This run uses the IHP SG13G2 PDK with a modified .lib file. The gates' delay, capacitance and power values were changed, so the results differ from those of the original IHP SG13G2. The other PDK files (.lef, .gds, wire RC) are unchanged.

File: config.mk
export PLATFORM = ihp-sg13g2
export DESIGN_NAME = fetch_aligner
export DESIGN_NICKNAME = d
export VERILOG_FILES = /design/src/rtl/fetch_aligner.sv
export SDC_FILE = /design/constraint.sdc
export NUM_CORES = 1
export LEC_CHECK = 0
export CAP_MARGIN = 40
export CORE_MARGIN = 17
export CORE_UTILIZATION = 60
export DETAILED_ROUTE_END_ITERATION = 7
export DONT_BUFFER_PORTS = 1
export LIB_FILES = /design/modified/sg13g2_stdcell_typ_1p20V_25C.lib
export PLACE_DENSITY = 0.91
export SYNTH_ARGS = -nofsm -noshare
export SYNTH_HDL_FRONTEND = slang
export SYNTH_SLANG_ARGS = --single-unit
File: constraint.sdc
create_clock -name i_clk -period 1.65 [get_ports i_clk]
set_input_delay 0.0825 -clock i_clk [delete_from_list [all_inputs] [get_ports i_clk]]
set_output_delay 0.0825 -clock i_clk [all_outputs]
set_load 0.005 [all_outputs]
File: src/rtl/fetch_aligner.sv
// Fetch aligner: turns word-aligned 32-bit memory words into a stream of 16/32-bit
// instructions with their PCs, handling boundary-straddling instructions and redirects.
//
// Handshakes: the memory side offers i_fetch_data while i_fetch_valid is high and the
// word is consumed in any cycle where o_fetch_ack is high; the decoder side takes
// o_instr/o_pc/o_compressed on a rising edge where o_valid && i_ready, and while
// o_valid && !i_ready those outputs stay unchanged.
module fetch_aligner #(
  parameter logic [31:0] RESET_PC = 32'h0000_0000
) (
  input  logic        i_clk,
  input  logic        i_rst,
  output logic [31:0] o_fetch_addr,
  input  logic        i_fetch_valid,
  input  logic [31:0] i_fetch_data,
  output logic        o_fetch_ack,
  input  logic        i_redirect,
  input  logic [31:0] i_redirect_pc,
  output logic        o_valid,
  input  logic        i_ready,
  output logic [31:0] o_instr,
  output logic [31:0] o_pc,
  output logic        o_compressed,
  output logic [1:0]  o_dbg_state
);

  typedef enum logic [1:0] {
    ST_EMPTY = 2'd0,
    ST_SKIP  = 2'd1,
    ST_HALF  = 2'd2
  } state_e;

  localparam logic [31:0] RESET_ADDR  = {RESET_PC[31:2], 2'b00};
  localparam state_e      RESET_STATE = RESET_PC[1] ? ST_SKIP : ST_EMPTY;

  state_e      state_q, state_d;
  logic [15:0] hw_buf_q, hw_buf_d;
  logic [31:0] hw_pc_q, hw_pc_d;
  logic [31:0] addr_q, addr_d;
  logic        valid_q, valid_d;
  logic [31:0] instr_q, instr_d;
  logic [31:0] pc_q, pc_d;
  logic        comp_q, comp_d;

  logic        load;
  logic        ack;
  logic        buf_full;
  logic        data_full;
  logic        unused_rpc_bit0;

  assign unused_rpc_bit0 = i_redirect_pc[0];

  assign load      = !valid_q || i_ready;
  assign buf_full  = (hw_buf_q[1:0] == 2'b11);
  assign data_full = (i_fetch_data[1:0] == 2'b11);

  always_comb begin
    state_d  = state_q;
    hw_buf_d = hw_buf_q;
    hw_pc_d  = hw_pc_q;
    addr_d   = addr_q;
    valid_d  = load ? 1'b0 : valid_q;
    instr_d  = instr_q;
    pc_d     = pc_q;
    comp_d   = comp_q;
    ack      = 1'b0;

    if (i_redirect) begin
      // Flush: any pending output is dropped even if the decoder is ready.
      valid_d = 1'b0;
      addr_d  = {i_redirect_pc[31:2], 2'b00};
      state_d = i_redirect_pc[1] ? ST_SKIP : ST_EMPTY;
    end else begin
      unique case (state_q)
        ST_EMPTY: begin
          if (i_fetch_valid && load) begin
            ack     = 1'b1;
            valid_d = 1'b1;
            pc_d    = addr_q;
            if (data_full) begin
              instr_d = i_fetch_data;
              comp_d  = 1'b0;
            end else begin
              instr_d  = {16'h0000, i_fetch_data[15:0]};
              comp_d   = 1'b1;
              hw_buf_d = i_fetch_data[31:16];
              hw_pc_d  = addr_q + 32'd2;
              state_d  = ST_HALF;
            end
          end
        end
        ST_SKIP: begin
          // The low half precedes the branch target and is never emitted.
          if (i_fetch_valid) begin
            ack      = 1'b1;
            hw_buf_d = i_fetch_data[31:16];
            hw_pc_d  = addr_q + 32'd2;
            state_d  = ST_HALF;
          end
        end
        ST_HALF: begin
          if (!buf_full) begin
            if (load) begin
              valid_d = 1'b1;
              instr_d = {16'h0000, hw_buf_q};
              pc_d    = hw_pc_q;
              comp_d  = 1'b1;
              state_d = ST_EMPTY;
            end
          end else if (i_fetch_valid && load) begin
            ack      = 1'b1;
            valid_d  = 1'b1;
            instr_d  = {i_fetch_data[15:0], hw_buf_q};
            pc_d     = hw_pc_q;
            comp_d   = 1'b0;
            hw_buf_d = i_fetch_data[31:16];
            hw_pc_d  = addr_q + 32'd2;
          end
        end
        default: begin
          state_d = ST_EMPTY;
        end
      endcase

      if (ack) begin
        addr_d = addr_q + 32'd4;
      end
    end
  end

  always_ff @(posedge i_clk) begin
    if (i_rst) begin
      state_q  <= RESET_STATE;
      hw_buf_q <= 16'h0000;
      hw_pc_q  <= 32'h0000_0000;
      addr_q   <= RESET_ADDR;
      valid_q  <= 1'b0;
      instr_q  <= 32'h0000_0000;
      pc_q     <= 32'h0000_0000;
      comp_q   <= 1'b0;
    end else begin
      state_q  <= state_d;
      hw_buf_q <= hw_buf_d;
      hw_pc_q  <= hw_pc_d;
      addr_q   <= addr_d;
      valid_q  <= valid_d;
      instr_q  <= instr_d;
      pc_q     <= pc_d;
      comp_q   <= comp_d;
    end
  end

  // Memory must not see a consume while the block is being reset.
  assign o_fetch_ack  = ack && !i_rst;
  assign o_fetch_addr = addr_q;
  assign o_valid      = valid_q;
  assign o_instr      = instr_q;
  assign o_pc         = pc_q;
  assign o_compressed = comp_q;
  assign o_dbg_state  = state_q;

endmodule
File: ihp-sg13g2_excerpts/config.mk
# From ihp-sg13g2/config.mk (excerpt)
# The design's config.mk overrides what is set with ?=.
export DONT_USE_CELLS += \
sg13g2_lgcp_1 \
sg13g2_sighold \
sg13g2_slgcp_1 \
sg13g2_dfrbp_2
export CORE_MARGIN ?= 17.5
export PLACE_DENSITY ?= 0.65
export MIN_ROUTING_LAYER    ?= Metal2
export MAX_ROUTING_LAYER    ?= Metal5
File: ihp-sg13g2_excerpts/tech.lef
# From ihp-sg13g2/lef/sg13g2_tech.lef (excerpt)
LAYER Metal2
  TYPE ROUTING ;
  DIRECTION VERTICAL ;
  PITCH 0.48 ;
  WIDTH 0.20 ;
END Metal2
LAYER Metal3
  TYPE ROUTING ;
  DIRECTION HORIZONTAL ;
  PITCH 0.42 ;
  WIDTH 0.20 ;
END Metal3
LAYER Metal4
  TYPE ROUTING ;
  DIRECTION VERTICAL ;
  PITCH 0.48 ;
  WIDTH 0.20 ;
END Metal4
LAYER Metal5
  TYPE ROUTING ;
  DIRECTION HORIZONTAL ;
  PITCH 0.42 ;
  WIDTH 0.20 ;
END Metal5
# From ihp-sg13g2/lef/sg13g2_stdcell.lef (excerpt)
SITE CoreSite
  CLASS CORE ;
  SIZE 0.48 BY 3.78 ;
END CoreSite
File: ihp-sg13g2_excerpts/setRC.tcl
# From ihp-sg13g2/setRC.tcl (excerpt)
# Resistance in kohm and capacitance in pF, per um of wire. Final timing uses extracted values instead.
set_layer_rc -layer Metal2 -resistance 2.53519E-03 -capacitance 1.69121E-04
set_layer_rc -layer Metal3 -resistance 1.54329E-03 -capacitance 1.82832E-04
set_layer_rc -layer Metal4 -resistance 6.31424E-04 -capacitance 1.66454E-04
set_layer_rc -layer Metal5 -resistance 6.84051E-04 -capacitance 8.57431E-05
set_wire_rc -signal -resistance 2.07259E-03 -capacitance 1.73072E-04
set_wire_rc -clock -resistance 2.48603E-03 -capacitance 1.44812E-04
File: ihp-sg13g2_excerpts/modified/cells.lib
/* modified .lib (not the original values) */
/* An excerpt, not the whole library; the values are the modified ones that the flow read. It holds,
   for a selection of cell families, the type with the most total area after synthesis of the first
   run. Some cells of the worst setup path after synthesis of the first run are included. Delay
   tables are given for some arcs of that path, cut to the rows and columns near its slews and
   loads. Of an arc's conditions, only those that set its delay on the path are kept. Further tables
   are examples, with their first few index points only. Everything else is left out. */
/* /design/modified/sg13g2_stdcell_typ_1p20V_25C.lib (modified) */
library (sg13g2_stdcell_typ_1p20V_25C) {
  delay_model : table_lookup;
  capacitive_load_unit (1,pf);
  leakage_power_unit : "1pW";
  time_unit : "1ns";
  voltage_unit : "1V";
  input_threshold_pct_fall : 50;
  input_threshold_pct_rise : 50;
  nom_voltage : 1.2;
  output_threshold_pct_fall : 50;
  output_threshold_pct_rise : 50;
  slew_lower_threshold_pct_fall : 20;
  slew_lower_threshold_pct_rise : 20;
  slew_upper_threshold_pct_fall : 80;
  slew_upper_threshold_pct_rise : 80;
  power_lut_template (POWER_7x7ds1) {
    variable_1 : input_transition_time;
    variable_2 : total_output_net_capacitance;
  }
  lu_table_template (TIMING_DELAY_7x7ds1) {
    variable_1 : input_net_transition;
    variable_2 : total_output_net_capacitance;
  }
  power_lut_template (passive_POWER_7x1ds1) {
    variable_1 : input_transition_time;
  }
  cell (sg13g2_a21oi_1) {
    area : 9.072;
    cell_leakage_power : 85.8578;
    pin (Y) {
      direction : "output";
      function : "!((A1*A2)+B1)";
    }
    pin (A1) {
      direction : "input";
      capacitance : 0.00316462;
    }
    pin (A2) {
      direction : "input";
      capacitance : 0.00320196;
    }
    pin (B1) {
      direction : "input";
      capacitance : 0.0030222;
    }
  }
  cell (sg13g2_a21oi_2) {
    area : 14.5152;
    pin (Y) {
      direction : "output";
      function : "!((A1*A2)+B1)";
      timing () {
        related_pin : "A2";
        timing_sense : negative_unate;
        timing_type : combinational;
        cell_rise (TIMING_DELAY_7x7ds1) {
          index_1 ("0.0186, 0.0966");
          index_2 ("0.001, 0.0468");
          values ( \
            "0.0596646, 0.217296", \
            "0.0919019, 0.256062" \
          );
        }
      }
    }
    pin (A1) {
      direction : "input";
      capacitance : 0.00610369;
    }
    pin (A2) {
      direction : "input";
      capacitance : 0.00638429;
    }
    pin (B1) {
      direction : "input";
      capacitance : 0.00592212;
    }
  }
  cell (sg13g2_and2_1) {
    area : 9.072;
    cell_leakage_power : 101.831;
    pin (X) {
      direction : "output";
      function : "(A*B)";
      timing () {
        related_pin : "A";
        timing_sense : positive_unate;
        timing_type : combinational;
        cell_rise (TIMING_DELAY_7x7ds1) {
          index_1 ("0.0186, 0.0966");
          index_2 ("0.001, 0.0234");
          values ( \
            "0.0948054, 0.193167", \
            "0.140837, 0.24059" \
          );
        }
      }
    }
    pin (A) {
      direction : "input";
      capacitance : 0.00256799;
    }
    pin (B) {
      direction : "input";
      capacitance : 0.00256148;
    }
  }
  cell (sg13g2_buf_1) {
    area : 7.2576;
    cell_leakage_power : 76.1187;
    pin (X) {
      direction : "output";
      function : "A";
    }
    pin (A) {
      direction : "input";
      capacitance : 0.00183335;
    }
  }
  cell (sg13g2_buf_4) {
    area : 14.5152;
    pin (X) {
      direction : "output";
      function : "A";
      timing () {
        related_pin : "A";
        timing_sense : positive_unate;
        timing_type : combinational;
        cell_rise (TIMING_DELAY_7x7ds1) {
          index_1 ("0.0966, 0.174");
          index_2 ("0.001, 0.0936, 0.156");
          values ( \
            "0.111436, 0.18746, 0.230816", \
            "0.140648, 0.219121, 0.262308" \
          );
        }
      }
    }
    pin (A) {
      direction : "input";
      capacitance : 0.00299874;
    }
  }
  cell (sg13g2_dfrbpq_1) {
    area : 48.9888;
    cell_leakage_power : 408.413;
    pin (Q) {
      direction : "output";
      function : "IQ";
      timing () {
        related_pin : "CLK";
        timing_sense : non_unate;
        timing_type : rising_edge;
        cell_fall (TIMING_DELAY_7x7ds1) {
          index_1 ("0.0186, 0.0966, 0.174");
          index_2 ("0.001, 0.0234");
          values ( \
            "0.229885, 0.311586", \
            "0.285922, 0.367811", \
            "0.323594, 0.405439" \
          );
        }
      }
    }
    pin (CLK) {
      direction : "input";
      capacitance : 0.00240962;
      internal_power () {
        rise_power (passive_POWER_7x1ds1) {
          index_1 ("0.0186, 0.0966, 0.174");
          values ( \
            "0.0151341, 0.0146049, 0.0146411" \
          );
        }
      }
    }
    pin (D) {
      direction : "input";
      capacitance : 0.00123507;
    }
    pin (RESET_B) {
      direction : "input";
      capacitance : 0.00442539;
    }
    ff (IQ,IQN) {
      clear : "RESET_B'";
      clocked_on : "CLK";
      next_state : "D";
    }
  }
  cell (sg13g2_inv_1) {
    area : 5.4432;
    cell_leakage_power : 65.5233;
    pin (Y) {
      direction : "output";
      function : "!(A)";
      timing () {
        related_pin : "A";
        timing_sense : negative_unate;
        timing_type : combinational;
        cell_rise (TIMING_DELAY_7x7ds1) {
          index_1 ("0.0186, 0.0966");
          index_2 ("0.001, 0.0234");
          values ( \
            "0.0189195, 0.0781051", \
            "0.0366467, 0.117189" \
          );
        }
      }
    }
    pin (A) {
      direction : "input";
      capacitance : 0.0030395;
    }
  }
  cell (sg13g2_mux2_1) {
    area : 18.144;
    cell_leakage_power : 157.657;
    pin (X) {
      direction : "output";
      function : "(!S*A0)+(S*A1)";
      timing () {
        related_pin : "A0";
        timing_sense : positive_unate;
        timing_type : combinational;
        cell_rise (TIMING_DELAY_7x7ds1) {
          index_1 ("0.0186, 0.0966, 0.174");
          index_2 ("0.001, 0.0234");
          values ( \
            "0.107312, 0.203237", \
            "0.155551, 0.251927", \
            "0.188377, 0.285966" \
          );
        }
      }
      internal_power () {
        related_pin : "S";
        rise_power (POWER_7x7ds1) {
          index_1 ("0.0186, 0.0966, 0.174");
          index_2 ("0.001, 0.0234");
          values ( \
            "0.0117998, 0.0122946", \
            "0.0116811, 0.0121507", \
            "0.0116405, 0.0120181" \
          );
        }
      }
    }
    pin (A0) {
      direction : "input";
      capacitance : 0.00225225;
    }
    pin (A1) {
      direction : "input";
      capacitance : 0.00233653;
    }
    pin (S) {
      direction : "input";
      capacitance : 0.00409075;
    }
  }
  cell (sg13g2_nand2_1) {
    area : 7.2576;
    cell_leakage_power : 83.683;
    pin (Y) {
      direction : "output";
      function : "!(A*B)";
    }
    pin (A) {
      direction : "input";
      capacitance : 0.00256848;
    }
    pin (B) {
      direction : "input";
      capacitance : 0.00265053;
    }
  }
  cell (sg13g2_nand3b_1) {
    area : 12.7008;
    pin (Y) {
      direction : "output";
      function : "!(!A_N*B*C)";
      timing () {
        related_pin : "A_N";
        timing_sense : positive_unate;
        timing_type : combinational;
        cell_fall (TIMING_DELAY_7x7ds1) {
          index_1 ("0.0186, 0.0966");
          index_2 ("0.001, 0.0234");
          values ( \
            "0.0890933, 0.250447", \
            "0.12602, 0.287395" \
          );
        }
      }
    }
    pin (A_N) {
      direction : "input";
      capacitance : 0.00197808;
    }
    pin (B) {
      direction : "input";
      capacitance : 0.00264605;
    }
    pin (C) {
      direction : "input";
      capacitance : 0.00266096;
    }
  }
  cell (sg13g2_nor2_1) {
    area : 7.2576;
    cell_leakage_power : 50.5833;
    pin (Y) {
      direction : "output";
      function : "!(A+B)";
      timing () {
        related_pin : "A";
        timing_sense : negative_unate;
        timing_type : combinational;
        cell_rise (TIMING_DELAY_7x7ds1) {
          index_1 ("0.0186, 0.0966, 0.174");
          index_2 ("0.001, 0.0234");
          values ( \
            "0.039431, 0.162542", \
            "0.061674, 0.191798", \
            "0.0737599, 0.217324" \
          );
        }
      }
      internal_power () {
        related_pin : "B";
        rise_power (POWER_7x7ds1) {
          index_1 ("0.0186, 0.0966, 0.174");
          index_2 ("0.001, 0.0234, 0.039");
          values ( \
            "0.00324202, 0.0038484, 0.00385204", \
            "0.00312094, 0.00348078, 0.00353233", \
            "0.00334459, 0.00344867, 0.00347631" \
          );
        }
      }
    }
    pin (A) {
      direction : "input";
      capacitance : 0.0022197;
    }
    pin (B) {
      direction : "input";
      capacitance : 0.00213091;
    }
  }
  cell (sg13g2_o21ai_1) {
    area : 9.072;
    cell_leakage_power : 89.9144;
    pin (Y) {
      direction : "output";
      function : "!((A1+A2)*B1)";
      timing () {
        related_pin : "A1";
        timing_sense : negative_unate;
        timing_type : combinational;
        cell_rise (TIMING_DELAY_7x7ds1) {
          index_1 ("0.0186, 0.0966");
          index_2 ("0.001, 0.0234, 0.039");
          values ( \
            "0.0661731, 0.221391, 0.327674", \
            "0.0943948, 0.253472, 0.360035" \
          );
        }
      }
    }
    pin (A1) {
      direction : "input";
      capacitance : 0.00246123;
    }
    pin (A2) {
      direction : "input";
      capacitance : 0.00243864;
    }
    pin (B1) {
      direction : "input";
      capacitance : 0.00234303;
    }
  }
  cell (sg13g2_or4_2) {
    area : 16.3296;
    cell_leakage_power : 125.863;
    pin (X) {
      direction : "output";
      function : "(A+B+C+D)";
      timing () {
        related_pin : "A";
        timing_sense : positive_unate;
        timing_type : combinational;
        cell_rise (TIMING_DELAY_7x7ds1) {
          index_1 ("0.0186, 0.0966, 0.174");
          index_2 ("0.001, 0.0468, 0.078");
          values ( \
            "0.0714977, 0.14107, 0.181878", \
            "0.113251, 0.183053, 0.223827", \
            "0.143646, 0.215105, 0.255615" \
          );
        }
      }
    }
    pin (A) {
      direction : "input";
      capacitance : 0.00282471;
    }
    pin (B) {
      direction : "input";
      capacitance : 0.00274464;
    }
    pin (C) {
      direction : "input";
      capacitance : 0.00270985;
    }
    pin (D) {
      direction : "input";
      capacitance : 0.00261587;
    }
  }
  cell (sg13g2_tiehi) {
    area : 7.2576;
    cell_leakage_power : 48.1949;
    pin (L_HI) {
      direction : "output";
      function : "1";
    }
  }
  cell (sg13g2_xor2_1) {
    area : 14.5152;
    cell_leakage_power : 149.702;
    pin (X) {
      direction : "output";
      function : "(A^B)";
      timing () {
        related_pin : "B";
        timing_sense : positive_unate;
        timing_type : combinational;
        when : "!A";
        cell_fall (TIMING_DELAY_7x7ds1) {
          index_1 ("0.0186, 0.0966, 0.174, 0.3294");
          index_2 ("0.001, 0.0234, 0.039");
          values ( \
            "0.0817741, 0.143295, 0.178838", \
            "0.1133, 0.176279, 0.212126", \
            "0.134767, 0.199332, 0.235608", \
            "0.165203, 0.232918, 0.269263" \
          );
        }
      }
    }
    pin (A) {
      direction : "input";
      capacitance : 0.00574527;
    }
    pin (B) {
      direction : "input";
      capacitance : 0.00513561;
    }
  }
}
The following results are with the modified .lib, not the original.
# Word level (Yosys, flattened, before mapping)
# Cells that the tools add are included.
# word_totals
n_memories	0
ff_bits	148
latchBits	0
ram_bits	0
out_inout_bits	101
mem_bits_ro	0
# classes
bitwise_logic	1
eq_ne	16
div_mod_pow	0
add_sub_neg	2
reduce_logical	13
shift	0
n_mul	0
mux	50
order_cmp	0
# op_table
op	count
32-bit two-way mux	16
32-bit one-hot mux with 2 select lines	2
32-bit one-hot mux with 3 select lines	1
16-bit two-way mux	5
16-bit one-hot mux with 3 select lines	1
32-bit by 2-bit adder with 32-bit output (second input constant)	1
32-bit by 3-bit adder with 32-bit output (second input constant)	1
3-bit != test (second input constant)	7
1-bit two-way mux	15
2-bit two-way mux	6
2-bit != test (second input constant)	5
5-bit AND reduction	2
7-bit AND reduction	1
2-bit == test (second input constant)	3
2-bit one-hot mux with 3 select lines	1
1-bit one-hot mux with 2 select lines	2
2-bit nonzero test	2
1-bit one-hot mux with 3 select lines	1
3-bit nonzero test	1
2-bit by 1-bit == test with 1-bit output (second input constant)	1
1-bit logical AND	2
1-bit zero test	2
2-bit zero test	1
2-bit OR reduction	1
2 further kinds	2

# Depth between registers and ports, before layout
# Gate-level depths: netlist of the first run.
# logic_depth
word_depth	9
mapped_depth	8

# Worst setup path before layout of the first run
# No wires, ideal clock.
# synth_path
kind	flip-flop to flip-flop
startpoint	register state_q[0] (netlist: o_dbg_state[0])
endpoint	register addr_q[16] (netlist: o_fetch_addr[16])
setup_slack_ps	190
synth_period_minus_slack_ps	1460
setup_time_ps	185
t_arrival_ps	1275
path_stages_with_launch	9
path_buffers	3
cell_sequence	dfrbpq_1 > buf_16 > nand3b_1 > a221oi_1 > buf_4 > buf_16 > nand4_1 > xor2_1 > a21oi_2
# synth_via
elab_chain_cells	4
elab_cells_between_ends	6
cone_classes	2 x eq/ne; 2 x mux; 2 x reduce/logical
# synth_lines
item	line	text
start: declaration	36	state_e state_q, state_d;
start signal: assignment	142	state_q <= state_d;
2-bit == test (tied with other cells)	74	unique case (state_q)
1-bit one-hot mux with 3 select lines (*)	74	
1-bit two-way mux (*)	68	if (i_redirect) begin
2-bit nonzero test (no line) (*)	--	
end signal: assignment	145	addr_q <= addr_d;
end: declaration	39	logic [31:0] addr_q, addr_d;
# Mark *: on every way between the ends. The rest lies on a longest branch, timed or not. The select of a mux whose other input is x is not followed.
# A chain may end at the register's enable or synchronous reset.

# Worst setup path in the final report of the first run
# layout_path
startpoint	register addr_q[8] (netlist: o_fetch_addr[8])
endpoint	register addr_q[27] (netlist: o_fetch_addr[27])
# layout_via
elab_chain_cells	3
# layout_lines
item	line	text
32-bit by 3-bit adder with 32-bit output	126	addr_d = addr_q + 32'd4;
32-bit two-way mux	125	if (ack) begin
32-bit two-way mux	68	
# No other way between the ends. The select of a mux whose other input is x is not followed.

# Cells and area after synthesis of the first run, for the excerpt's cell types
# synth_cell_usage
lib_cell	count	total_area_um2
dfrbpq_1	144	7054.4
mux2_1	46	834.6
nor2_1	114	827.4
a21oi_1	76	689.5
nand2_1	61	442.7
xor2_1	27	391.9
buf_1	49	355.6
o21ai_1	30	272.2
buf_4	5	72.6
and2_1	7	63.5
a21oi_2	4	58.1
nand3b_1	3	38.1
inv_1	5	27.2
or4_2	1	16.3
tiehi	1	7.3
types not in the excerpt (21)	227	2451.2
all cells	800	13602.5

# Slew, load and delay along the worst setup path after synthesis of the first run
# No wires, ideal clock.
# synth_path_start
kind	flip-flop to flip-flop
launch_clock_arrival_ns	0.0000
# synth_arcs
lib_cell	arc	edge_in_out	in_slew_ns	output_load_pF	arc_delay_ns
dfrbpq_1	CLK->Q	rise->fall	0.0000	0.0186	0.2806
buf_16	A->X	fall->fall	0.0967	0.0201	0.1026
nand3b_1	A_N->Y	fall->fall	0.0222	0.0056	0.1240
a221oi_1	A2->Y	fall->rise	0.0921	0.0031	0.1945
buf_4	A->X	rise->rise	0.1285	0.0307	0.1482
buf_16	A->X	rise->rise	0.0508	0.0301	0.0766
nand4_1	C->Y	rise->fall	0.0228	0.0050	0.1320
xor2_1	B->X	fall->fall	0.1158	0.0063	0.1336
a21oi_2	A2->Y	fall->rise	0.0733	0.0012	0.0831
# synth_capture
t_arrival_ns	1.2750
required_time_ns	1.4653
setup_slack_ns	0.1902

The following results are with the modified .lib, not the original.
==> impl_metrics.prom, run 1 <==
# TYPE chip_impl_metric gauge
chip_impl_metric{name="final_net_count",unit=""} 1169
chip_impl_metric{name="yosysWarningCount",unit=""} 1
chip_impl_metric{name="worst_skew_pair_latency",unit="ns"} 0.34
chip_impl_metric{name="postSynthCellCount",unit=""} 800
chip_impl_metric{name="finalMaxSlewViolations",unit=""} 0
chip_impl_metric{name="setup_skew",unit="ns"} 0.0110
chip_impl_metric{name="initial_antenna_violation_count",unit=""} 0
chip_impl_metric{name="peakVddDrop",unit="mV"} 15.4
chip_impl_metric{name="power.sequential.fraction",unit="%"} 54.6
chip_impl_metric{name="layout-drive-gt1-share",unit="%"} 10.8
chip_impl_info{name="outcome",value="finished with violations"} 1
chip_impl_metric{name="number_of_primary_i_o_pins",unit=""} 170
chip_impl_metric{name="wl",unit="µm"} 38600
chip_impl_metric{name="drt-pass1-iter-count",unit=""} 5
chip_impl_metric{name="path_depth",unit=""} 7
chip_impl_info{name="cp_top_family",value="simple AND/OR/NAND/NOR gates"} 1
chip_impl_metric{name="period_minus_slack",unit="ns"} 1.66
chip_impl_metric{name="cts.sink_count",unit=""} 144
chip_impl_metric{name="cts-buffers-inserted",unit=""} 49
chip_impl_metric{name="power_leakage",unit="µW"} 0.342
chip_impl_metric{name="start_util",unit="%"} 61.4
chip_impl_metric{name="preCtsSetupSlack",unit="ns"} 0.00828
chip_impl_metric{name="cts_buffer_depth",unit=""} 3
chip_impl_metric{name="grt_pass1_vias",unit=""} 6629
chip_impl_metric{name="num_tap_cells",unit=""} 0
chip_impl_metric{name="max-cap-violations",unit=""} 0
chip_impl_metric{name="wl_metal3",unit="µm"} 14100
chip_impl_metric{name="routed-via-count",unit=""} 7398
chip_impl_metric{name="global_route.overflow_total",unit=""} 0
chip_impl_metric{name="fin_ws",unit="ns"} -0.0139
chip_impl_info{name="critPathKind",value="register to register"} 1
chip_impl_info{name="unrepaired_setup_endpoints_after_global_routing",value="yes"} 1
chip_impl_metric{name="first_iter_violations",unit=""} 846
chip_impl_metric{name="die_x",unit="µm"} 185
chip_impl_metric{name="place_congestion",unit=""} 0.525
chip_impl_metric{name="core",unit="µm²"} 22100
chip_impl_metric{name="finalCoreUtilization",unit="%"} 79.6
chip_impl_info{name="end_kind",value="register"} 1
chip_impl_info{name="failed_checks",value="fanout limit, setup timing"} 1
chip_impl_info{name="path_category_of_the_worst_min_delay_check",value="input pin to register"} 1
chip_impl_metric{name="synth-seq-cells",unit=""} 144
chip_impl_metric{name="viasPerCell",unit=""} 6.64
chip_impl_metric{name="worstRegToRegCells",unit=""} 7
chip_impl_metric{name="pwr_per_cell_area",unit="nW/µm²"} 718
chip_impl_metric{name="number_of_standard_cell_rows_in_the_floorplan",unit=""} 39
chip_impl_metric{name="antenna_cells",unit=""} 0
chip_impl_metric{name="drt-wirelength-per-cell",unit="µm"} 34.6
chip_impl_metric{name="timing.hold.worst_path_depth",unit=""} 3
chip_impl_info{name="critPathSlowestCell",value="sg13g2_dfrbpq_1"} 1
chip_impl_metric{name="design.die.area",unit="µm²"} 34100
chip_impl_metric{name="worstPathArrival",unit="ns"} 1.81
chip_impl_metric{name="top_achievable_clock_speed",unit="GHz"} 0.601
chip_impl_metric{name="clockPowerShare",unit="%"} 38.6
chip_impl_metric{name="fin_crit_sh",unit="%"} 101
chip_impl_metric{name="drt.antenna.violating_nets",unit=""} 0
chip_impl_metric{name="syn2layout_area_growth",unit="%"} 29.7
chip_impl_metric{name="crit_path_max_fanout",unit=""} 8
chip_impl_info{name="most_frequent_cell_on_the_critical_path",value="sg13g2_buf_2"} 1
chip_impl_metric{name="total_switching_power",unit="µW"} 1750
chip_impl_metric{name="timing.final.setup_violations",unit=""} 1
chip_impl_metric{name="yosysUniqueCellTypes",unit=""} 36
chip_impl_metric{name="synth_area_per_cell",unit="µm²"} 17.0
chip_impl_metric{name="fin_worst_hold_slack",unit="ns"} 0.0336
chip_impl_metric{name="synth.cell_area",unit="µm²"} 13600
chip_impl_info{name="cts_tree",value="built"} 1
chip_impl_metric{name="cts_max_level",unit=""} 5
chip_impl_metric{name="wl_metal2",unit="µm"} 20000
chip_impl_metric{name="drc_errors",unit=""} 0
chip_impl_info{name="critical_path.cell_chain",value="nand3_1, buf_2, nor4_1, buf_2, nand4_1, xor2_1, a21oi_1"} 1
chip_impl_info{name="cts_root_buffer",value="sg13g2_buf_8"} 1
chip_impl_metric{name="longest_individual_stage_delay_on_the_worst_path",unit="ns"} 0.36
chip_impl_metric{name="port_buffers",unit=""} 0
chip_impl_metric{name="metal4_wirelength",unit="µm"} 4450
chip_impl_metric{name="grt_max_degree",unit=""} 115
chip_impl_info{name="nature_of_the_critical_path_startpoint",value="register"} 1
chip_impl_metric{name="grtUsageTotal",unit="%"} 13.5
chip_impl_metric{name="hold_fails_final_rpt",unit=""} 0
chip_impl_metric{name="slew_headroom",unit="%"} 89.4
chip_impl_metric{name="combinational_share_of_power",unit="%"} 6.8
chip_impl_metric{name="sw_frac_of_total",unit="%"} 13.9
chip_impl_metric{name="worst-path-buf-inv",unit=""} 2
chip_impl_metric{name="yosysSeqAreaShare",unit="%"} 51.9
chip_impl_metric{name="worst_pin_slew",unit="ns"} 0.266
chip_impl_metric{name="die_height",unit="µm"} 185
chip_impl_metric{name="critical_path_required",unit="ns"} 1.79
chip_impl_metric{name="place.detailed.hpwl",unit="µm"} 21200
chip_impl_metric{name="power.internal",unit="µW"} 10900
chip_impl_metric{name="worst_setup_hold_path_clk_slew",unit="ns"} 0.03
chip_impl_metric{name="drv_fanout",unit=""} 2
chip_impl_metric{name="first_pass_grt_wire_length",unit="µm"} 51100
==> power groups by stage <==
stage          clock, µW  combinational (µW)  sequential, µW
3_3_place_gp           0                 568            6950
3_5_place_dp           0                 590            6960
2_1_floorplan          0                 523            6920
5_1_grt             5050                 920            6930
6_report            4890                 857            6920
4_1_cts             4820                 679            6910
==> kinds of logic after synthesis <==
kind of cell	Yosys count	share of synthesized area, %
AND/OR/NAND/NOR	351	21.9
flip-flops	144	51.9
AO/OA/AOI/OAI	130	9.56
buffers and inverters	98	7.35
multiplexers	46	6.14
XOR/XNOR	29	3.09
other	2	0.107
==> worst register-to-register path: cells and delay by family (launching register included) <==
kind,cells,stage delay (ns)
flops,1,0.36
xor+xnor,1,0.18
simple gates,3,0.53
buf+inv,2,0.29
compound gates,1,0.11
==> stage by stage <==
step                std cells  total power, µW  TNS (ns)  instance area (µm²)
floorplan                 945             7440         0                14700
global placement          970             7520         0                14600
detailed placement        970             7550         0                14600
CTS                      1074            12400         0                16800
global route             1114            12900     -1.35                17600
finish                   1114            12700   -0.0139                17600
==> synth_stat cells (all sizes together) <==
master       number  share of area, %
a21o              3              0.28
o21ai            30               2.0
xor2             27               2.9
nor3             61               4.1
mux2             46               6.1
and4              1              0.11
a22oi             1             0.080
nor4              7              0.72
nand3b            3              0.28
inv               5              0.20
a221oi           16               1.7
and2              7              0.47
tiehi             1             0.053
nand2b           48               3.2
buf              90               6.8
dlygate4sd1       2              0.21
nor2            115               6.2
nand2            61               3.3
a21oi            80               5.5
nand3            19               1.3
and3              4              0.37
dlygate4sd2       1              0.11
tielo             1             0.053
or4               1              0.12
or3               1             0.093
dfrbpq          144                52
nor2b             5              0.33
nand4            18               1.4
xnor2             2              0.21
==> layout make-up <==
class | count | area, µm²
sequential | 144 | 7060
clock buffer | 65 | 1650
multi-input combinational | 556 | 5600
timing repair buffer | 197 | 2240
inverter | 5 | 27.2
fill | 749 | 4510
tie | 147 | 1070
==> per-layer routing <==
metal | global-route usage, % | share of wire [%] | vias to the layer above
Metal1 | - | - | 3294
Metal2 | 36.7 | 52 | 3510
Metal3 | 17.5 | 37 | 583
Metal4 | 2.10 | 12 | 11
Metal5 | 0 | 0.041 | -
==> sequential cells by signal, summed over array words and instances, names as in the netlist <==
register / flops
o_instr: 32
hw_pc_q: 31
o_pc: 31
o_fetch_addr: 30
hw_buf_q: 16
o_dbg_state: 2
o_compressed: 1
o_valid: 1
==> what timing repair did <==
item	in CTS	in global routing
setup endpoints to repair	2	95
resized for setup	3	39
setup buffers	1	9
hold endpoints to repair	143	112
hold buffers	38	31
pin swaps	3	18
==> layout by cell type, fill, tap and decap left out, types with 2 or more instances in the layout <==
| cell | Yosys | final |
|---|---|---|
| sg13g2_dfrbpq_2 | 0 | 3 |
| sg13g2_nand2_1 | 61 | 60 |
| sg13g2_nor2_1 | 114 | 114 |
| sg13g2_a221oi_1 | 16 | 16 |
| sg13g2_nand4_1 | 18 | 18 |
| sg13g2_and3_1 | 4 | 4 |
| sg13g2_buf_16 | 2 | 18 |
| sg13g2_buf_2 | 27 | 41 |
| sg13g2_nor4_2 | 2 | 4 |
| sg13g2_a21o_1 | 3 | 3 |
| sg13g2_dlygate4sd3_1 | 0 | 68 |
| sg13g2_and2_1 | 7 | 7 |
| sg13g2_tielo | 1 | 3 |
| sg13g2_nand2b_1 | 48 | 48 |
| sg13g2_buf_8 | 7 | 36 |
| sg13g2_xnor2_1 | 2 | 2 |
| sg13g2_nor3_1 | 61 | 61 |
| sg13g2_xor2_1 | 27 | 27 |
| sg13g2_nor2b_2 | 0 | 2 |
| sg13g2_dfrbpq_1 | 144 | 141 |
| sg13g2_nor4_1 | 5 | 3 |
| sg13g2_buf_4 | 5 | 3 |
| sg13g2_inv_1 | 5 | 5 |
| sg13g2_nand3b_1 | 3 | 3 |
| sg13g2_buf_1 | 49 | 96 |
| sg13g2_nand3_1 | 19 | 19 |
| sg13g2_o21ai_1 | 30 | 30 |
| sg13g2_a21oi_1 | 76 | 71 |
| sg13g2_a21oi_2 | 4 | 9 |
| sg13g2_nor2b_1 | 5 | 3 |
| sg13g2_mux2_1 | 46 | 46 |
| sg13g2_tiehi | 1 | 144 |
==> path summary, 6_finish.rpt <==
path,startpoint,endpoint,slack (ns)
worst max-delay path,o_fetch_addr[8]$_SDFFE_PP0P_,o_fetch_addr[27]$_SDFFE_PP0P_,-0.01
worst min-delay path,i_fetch_data[11],o_instr[11]$_SDFFE_PP0P_,0.03
worst max register to register,o_fetch_addr[8]$_SDFFE_PP0P_,o_fetch_addr[27]$_SDFFE_PP0P_,-0.01
worst min register to register,hw_pc_q[1]$_SDFFE_PP0P_,hw_pc_q[1]$_SDFFE_PP0P_,0.40
(Power assumes the default switching activity.)
==> run 2: changes to the inputs <==
--- a/config.mk
+++ b/config.mk
@@ -5,6 +5,7 @@
 export SDC_FILE = /design/constraint.sdc
 export NUM_CORES = 1
 export LEC_CHECK = 0
+export ABC_AREA = 1
 export CAP_MARGIN = 40
 export CORE_MARGIN = 17
 export CORE_UTILIZATION = 60
==> constraint.sdc (replaced) <==
create_clock -name i_clk -period 1.65 [get_ports i_clk]
set_input_delay 0.0825 -clock i_clk [delete_from_list [all_inputs] [get_ports i_clk]]
set_output_delay 0.0825 -clock i_clk [all_outputs]
set_load 0.01 [all_outputs]
The following results are with the modified .lib, not the original.
==> run 2 against run 1 <==
- the flow finishes with violations (hold timing, fanout limit, setup timing)
- power is 0.93% higher
- clock skew is 0.0024 ns lower
- design area is 2.6% lower
- hold slack worse by 0.21 ns
- die area is 5.1% lower
- sequential power is 3% higher
- critical path type unchanged
==> impl_metrics.prom, run 2 <==
# TYPE chip_impl_metric gauge
chip_impl_info{name="outcome",value="finished with violations"} 1
chip_impl_info{name="failed_checks",value="hold timing, fanout limit, setup timing"} 1
chip_impl_metric{name="layout-drive-gt1-share",unit="%"} 15.0
chip_impl_metric{name="grtUsageTotal",unit="%"} 14.1
chip_impl_metric{name="sw_frac_of_total",unit="%"} 14.1
chip_impl_metric{name="drt.antenna.violating_nets",unit=""} 0
chip_impl_metric{name="drv_fanout",unit=""} 1
chip_impl_metric{name="slew_headroom",unit="%"} 87.0
chip_impl_metric{name="period_minus_slack",unit="ns"} 2.54
chip_impl_info{name="worst_hold_startpoint",value="i_rst"} 1
chip_impl_metric{name="port_buffers",unit=""} 0
chip_impl_metric{name="power_leakage",unit="µW"} 0.300
chip_impl_metric{name="hold_fails_final_rpt",unit=""} 27
chip_impl_metric{name="grt_max_degree",unit=""} 30
chip_impl_metric{name="start_util",unit="%"} 61.1
chip_impl_metric{name="total_switching_power",unit="µW"} 1810
chip_impl_info{name="end_kind",value="register"} 1
chip_impl_metric{name="die_height",unit="µm"} 180
chip_impl_info{name="yosys.cell_count.top_type",value="sg13g2_a21oi_1"} 1
chip_impl_info{name="crit-reg2reg-capture",value="o_fetch_addr[29]$_SDFFE_PP0P_"} 1
chip_impl_metric{name="global_route.overflow_total",unit=""} 0
chip_impl_metric{name="final_net_count",unit=""} 1210
chip_impl_metric{name="initial_antenna_violation_count",unit=""} 0
chip_impl_info{name="unrepaired_setup_endpoints_after_global_routing",value="yes"} 1
chip_impl_metric{name="timing.hold.worst_path_depth",unit=""} 1
chip_impl_metric{name="power.internal",unit="µW"} 11000
chip_impl_metric{name="routed-via-count",unit=""} 7396
chip_impl_metric{name="synth-seq-cells",unit=""} 144
chip_impl_metric{name="yosysWarningCount",unit=""} 1
chip_impl_info{name="ys_top_cells_by_count",value="sg13g2_a21oi_1, sg13g2_dfrbpq_1, sg13g2_o21ai_1, sg13g2_nor2_1, sg13g2_inv_1"} 1
chip_impl_metric{name="area_share_of_the_leading_cell_type_in_the_synthesized_netlist",unit="%"} 55.3
chip_impl_metric{name="fin_ws",unit="ns"} -0.887
chip_impl_metric{name="n_fill_cell",unit=""} 681
chip_impl_info{name="critPathKind",value="register to register"} 1
chip_impl_metric{name="worstRegToRegCells",unit=""} 17
chip_impl_metric{name="critical_path_required",unit="ns"} 1.81
chip_impl_metric{name="fin_worst_hold_slack",unit="ns"} -0.181
chip_impl_metric{name="fin_crit_sh",unit="%"} 154
chip_impl_metric{name="worst_pin_slew",unit="ns"} 0.325
chip_impl_metric{name="postSynthCellCount",unit=""} 807
chip_impl_metric{name="place_congestion",unit=""} 0.503
chip_impl_metric{name="finalMaxSlewViolations",unit=""} 0
chip_impl_metric{name="synth.cell_area",unit="µm²"} 12800
chip_impl_metric{name="viasPerCell",unit=""} 6.40
chip_impl_metric{name="number_of_standard_cell_rows_in_the_floorplan",unit=""} 38
chip_impl_info{name="cts_tree",value="built"} 1
chip_impl_metric{name="die_x",unit="µm"} 180
chip_impl_metric{name="drt-wirelength-per-cell",unit="µm"} 30.8
chip_impl_metric{name="cts_max_level",unit=""} 5
chip_impl_metric{name="power.sequential.fraction",unit="%"} 55.7
chip_impl_metric{name="worst_skew_pair_latency",unit="ns"} 0.34
chip_impl_metric{name="cts-buffers-inserted",unit=""} 49
chip_impl_metric{name="pwr_per_cell_area",unit="nW/µm²"} 744
chip_impl_info{name="most_used_flip_flop_cell_after_synthesis",value="sg13g2_dfrbpq_1"} 1
chip_impl_metric{name="cts_buffer_depth",unit=""} 3
chip_impl_info{name="ys_top_cells_by_area",value="sg13g2_dfrbpq_1, sg13g2_a21oi_1, sg13g2_o21ai_1, sg13g2_nor2_1, sg13g2_buf_1"} 1
chip_impl_metric{name="place.detailed.hpwl",unit="µm"} 22300
chip_impl_metric{name="first_pass_grt_wire_length",unit="µm"} 50900
chip_impl_metric{name="preCtsSetupSlack",unit="ns"} -0.564
chip_impl_metric{name="largest_register_ff_count",unit=""} 32
chip_impl_info{name="worst_r2r_startpoint",value="o_fetch_addr[2]$_SDFFE_PP0P_"} 1
chip_impl_info{name="most_common_cell_after_layout_fill_and_taps_aside",value="sg13g2_a21oi_1"} 1
chip_impl_metric{name="first_iter_violations",unit=""} 731
chip_impl_info{name="cts_root_buffer",value="sg13g2_buf_8"} 1
chip_impl_metric{name="crit_path_max_fanout",unit=""} 3
chip_impl_info{name="path_category_of_the_worst_min_delay_check",value="input pin to register"} 1
chip_impl_info{name="holdPathEnd",value="o_fetch_addr[6]$_SDFFE_PP0P_"} 1
chip_impl_metric{name="cts.sink_count",unit=""} 144
chip_impl_metric{name="yosysSeqAreaShare",unit="%"} 55.3
chip_impl_metric{name="peakVddDrop",unit="mV"} 15.3
chip_impl_metric{name="number_of_primary_i_o_pins",unit=""} 170
chip_impl_metric{name="core",unit="µm²"} 20900
chip_impl_metric{name="wl",unit="µm"} 35600
chip_impl_metric{name="yosysUniqueCellTypes",unit=""} 27
chip_impl_metric{name="drc_errors",unit=""} 0
chip_impl_metric{name="synth_area_per_cell",unit="µm²"} 15.8
chip_impl_metric{name="design.die.area",unit="µm²"} 32300
chip_impl_metric{name="antenna_cells",unit=""} 0
chip_impl_metric{name="combinational_share_of_power",unit="%"} 6.5
chip_impl_info{name="nature_of_the_critical_path_startpoint",value="register"} 1
chip_impl_metric{name="max-cap-violations",unit=""} 0
chip_impl_metric{name="grt_pass1_vias",unit=""} 6855
chip_impl_metric{name="timing.final.setup_violations",unit=""} 20
chip_impl_metric{name="drt-pass1-iter-count",unit=""} 5
chip_impl_metric{name="setup_skew",unit="ns"} 0.00852
chip_impl_metric{name="worstPathArrival",unit="ns"} 2.70
chip_impl_metric{name="finalCoreUtilization",unit="%"} 82.3
chip_impl_metric{name="r2r_slack",unit="ns"} -0.89
chip_impl_metric{name="top_achievable_clock_speed",unit="GHz"} 0.394
chip_impl_metric{name="syn2layout_area_growth",unit="%"} 34.7
chip_impl_info{name="layout.cells.most_common_list",value="sg13g2_a21oi_1, sg13g2_tiehi, sg13g2_dfrbpq_1, sg13g2_o21ai_1, sg13g2_buf_1"} 1
chip_impl_info{name="synth_area_leader_cell",value="sg13g2_dfrbpq_1"} 1
chip_impl_metric{name="worst_setup_hold_path_clk_slew",unit="ns"} 0.03
chip_impl_metric{name="clockPowerShare",unit="%"} 37.8
chip_impl_metric{name="num_tap_cells",unit=""} 0
run 2: cell count changes after synthesis, sizes merged, moves of 12 or more:
cell	change
inv	+65
nor2b	+26
o21ai	+106
nor2	-37
a21oi	+92
nand4	-17
mux2	-46
buf	-23
nand2b	-47
nand3	-12
nand2	-37
a22oi	+33
nor3	-45
xor2	-27
run 2: layout make-up:
cell class	instances	area [µm²]	share of cell area [%]
Tie cell	147	1070	6.21
Multi-Input combinational cell	524	4970	28.9
Inverter	70	401	2.33
Sequential cell	144	7060	41.1
Clock buffer	65	1650	9.60
Timing Repair Buffer	205	2030	11.8
run 2: routing by layer:
| metal | wire length, µm | global-route usage, % | up-vias |
|---|---|---|---|
| Metal1 | - | - | 3430 |
| Metal3 | 13500 | 18.9 | 490 |
| Metal2 | 18200 | 37.7 | 3472 |
| Metal5 | 12 | 0 | - |
| Metal4 | 3900 | 2.22 | 4 |
run 2: worst max-delay path, stage by stage (launching register included):
cell,delay (ns)
sg13g2_dfrbpq_2,0.28
sg13g2_nand2_2,0.08
sg13g2_nor4_2,0.16
sg13g2_nand3_1,0.25
sg13g2_nor4_2,0.18
sg13g2_nand3_1,0.17
sg13g2_nor4_2,0.15
sg13g2_nand3_1,0.19
sg13g2_nor4_2,0.16
sg13g2_nand2_2,0.09
sg13g2_nor4_2,0.13
sg13g2_nand2_2,0.12
sg13g2_buf_2,0.11
sg13g2_nor2_2,0.08
sg13g2_nor2_2,0.05
sg13g2_nor3_2,0.07
sg13g2_nor3_2,0.04
sg13g2_nor2_1,0.04
run 2: power groups by stage:
stage	sequential, µW	clock (µW)	combinational [µW]
2_1_floorplan	7120	0	445
3_3_place_gp	7160	0	602
3_5_place_dp	7170	0	630
4_1_cts	7120	4790	730
5_1_grt	7150	5000	907
6_report	7120	4830	830
run 2: kinds of logic (layout without fill, tap and decap cells):
group | after synthesis | after routing | share of synthesized area, %
compound gates | 348 | 348 | 25.5
xor+xnor | 7 | 7 | 0.797
buf+inv | 137 | 340 | 6.91
flops | 144 | 144 | 55.3
other cells | 2 | 147 | 0.114
simple gates | 169 | 169 | 11.4
run 2: what timing repair did:
item                                   4_1_cts  5_1_grt
hold buffers                                41        1
resized for setup                            7       83
pin swaps                                    2       10
setup buffers                               25       27
setup endpoints to repair                   20      137
endpoints found under the hold margin       78       28
run 2: how the worst max path moves through the flow:
stage,startpoint,cells past startpoint,end
floorplan,o_fetch_addr[3]$_SDFFE_PP0P_,17,o_fetch_addr[31]$_SDFFE_PP0P_
global placement,o_fetch_addr[4]$_SDFFE_PP0P_,17,o_fetch_addr[29]$_SDFFE_PP0P_
detailed placement,o_fetch_addr[5]$_SDFFE_PP0P_,17,o_fetch_addr[28]$_SDFFE_PP0P_
CTS,o_fetch_addr[4]$_SDFFE_PP0P_,17,o_fetch_addr[28]$_SDFFE_PP0P_
global route,o_fetch_addr[3]$_SDFFE_PP0P_,17,o_fetch_addr[29]$_SDFFE_PP0P_
finish,o_fetch_addr[2]$_SDFFE_PP0P_,17,o_fetch_addr[29]$_SDFFE_PP0P_
run 2: per-stage QoR:
step	cells	instance area [µm²]	hold slack, ns	power [µW]	TNS, ns
6_report	1155	17200	-0.181	12800	-11.49
5_1_grt	1155	17200	-0.188	13100	-14.76
4_1_cts	1154	16900	-0.170	12600	-6.96
3_5_place_dp	1024	14400	0.185	7790	-4.95
3_3_place_gp	1024	14400	0.189	7760	-3.58
2_1_floorplan	952	13800	0.205	7570	-5.94
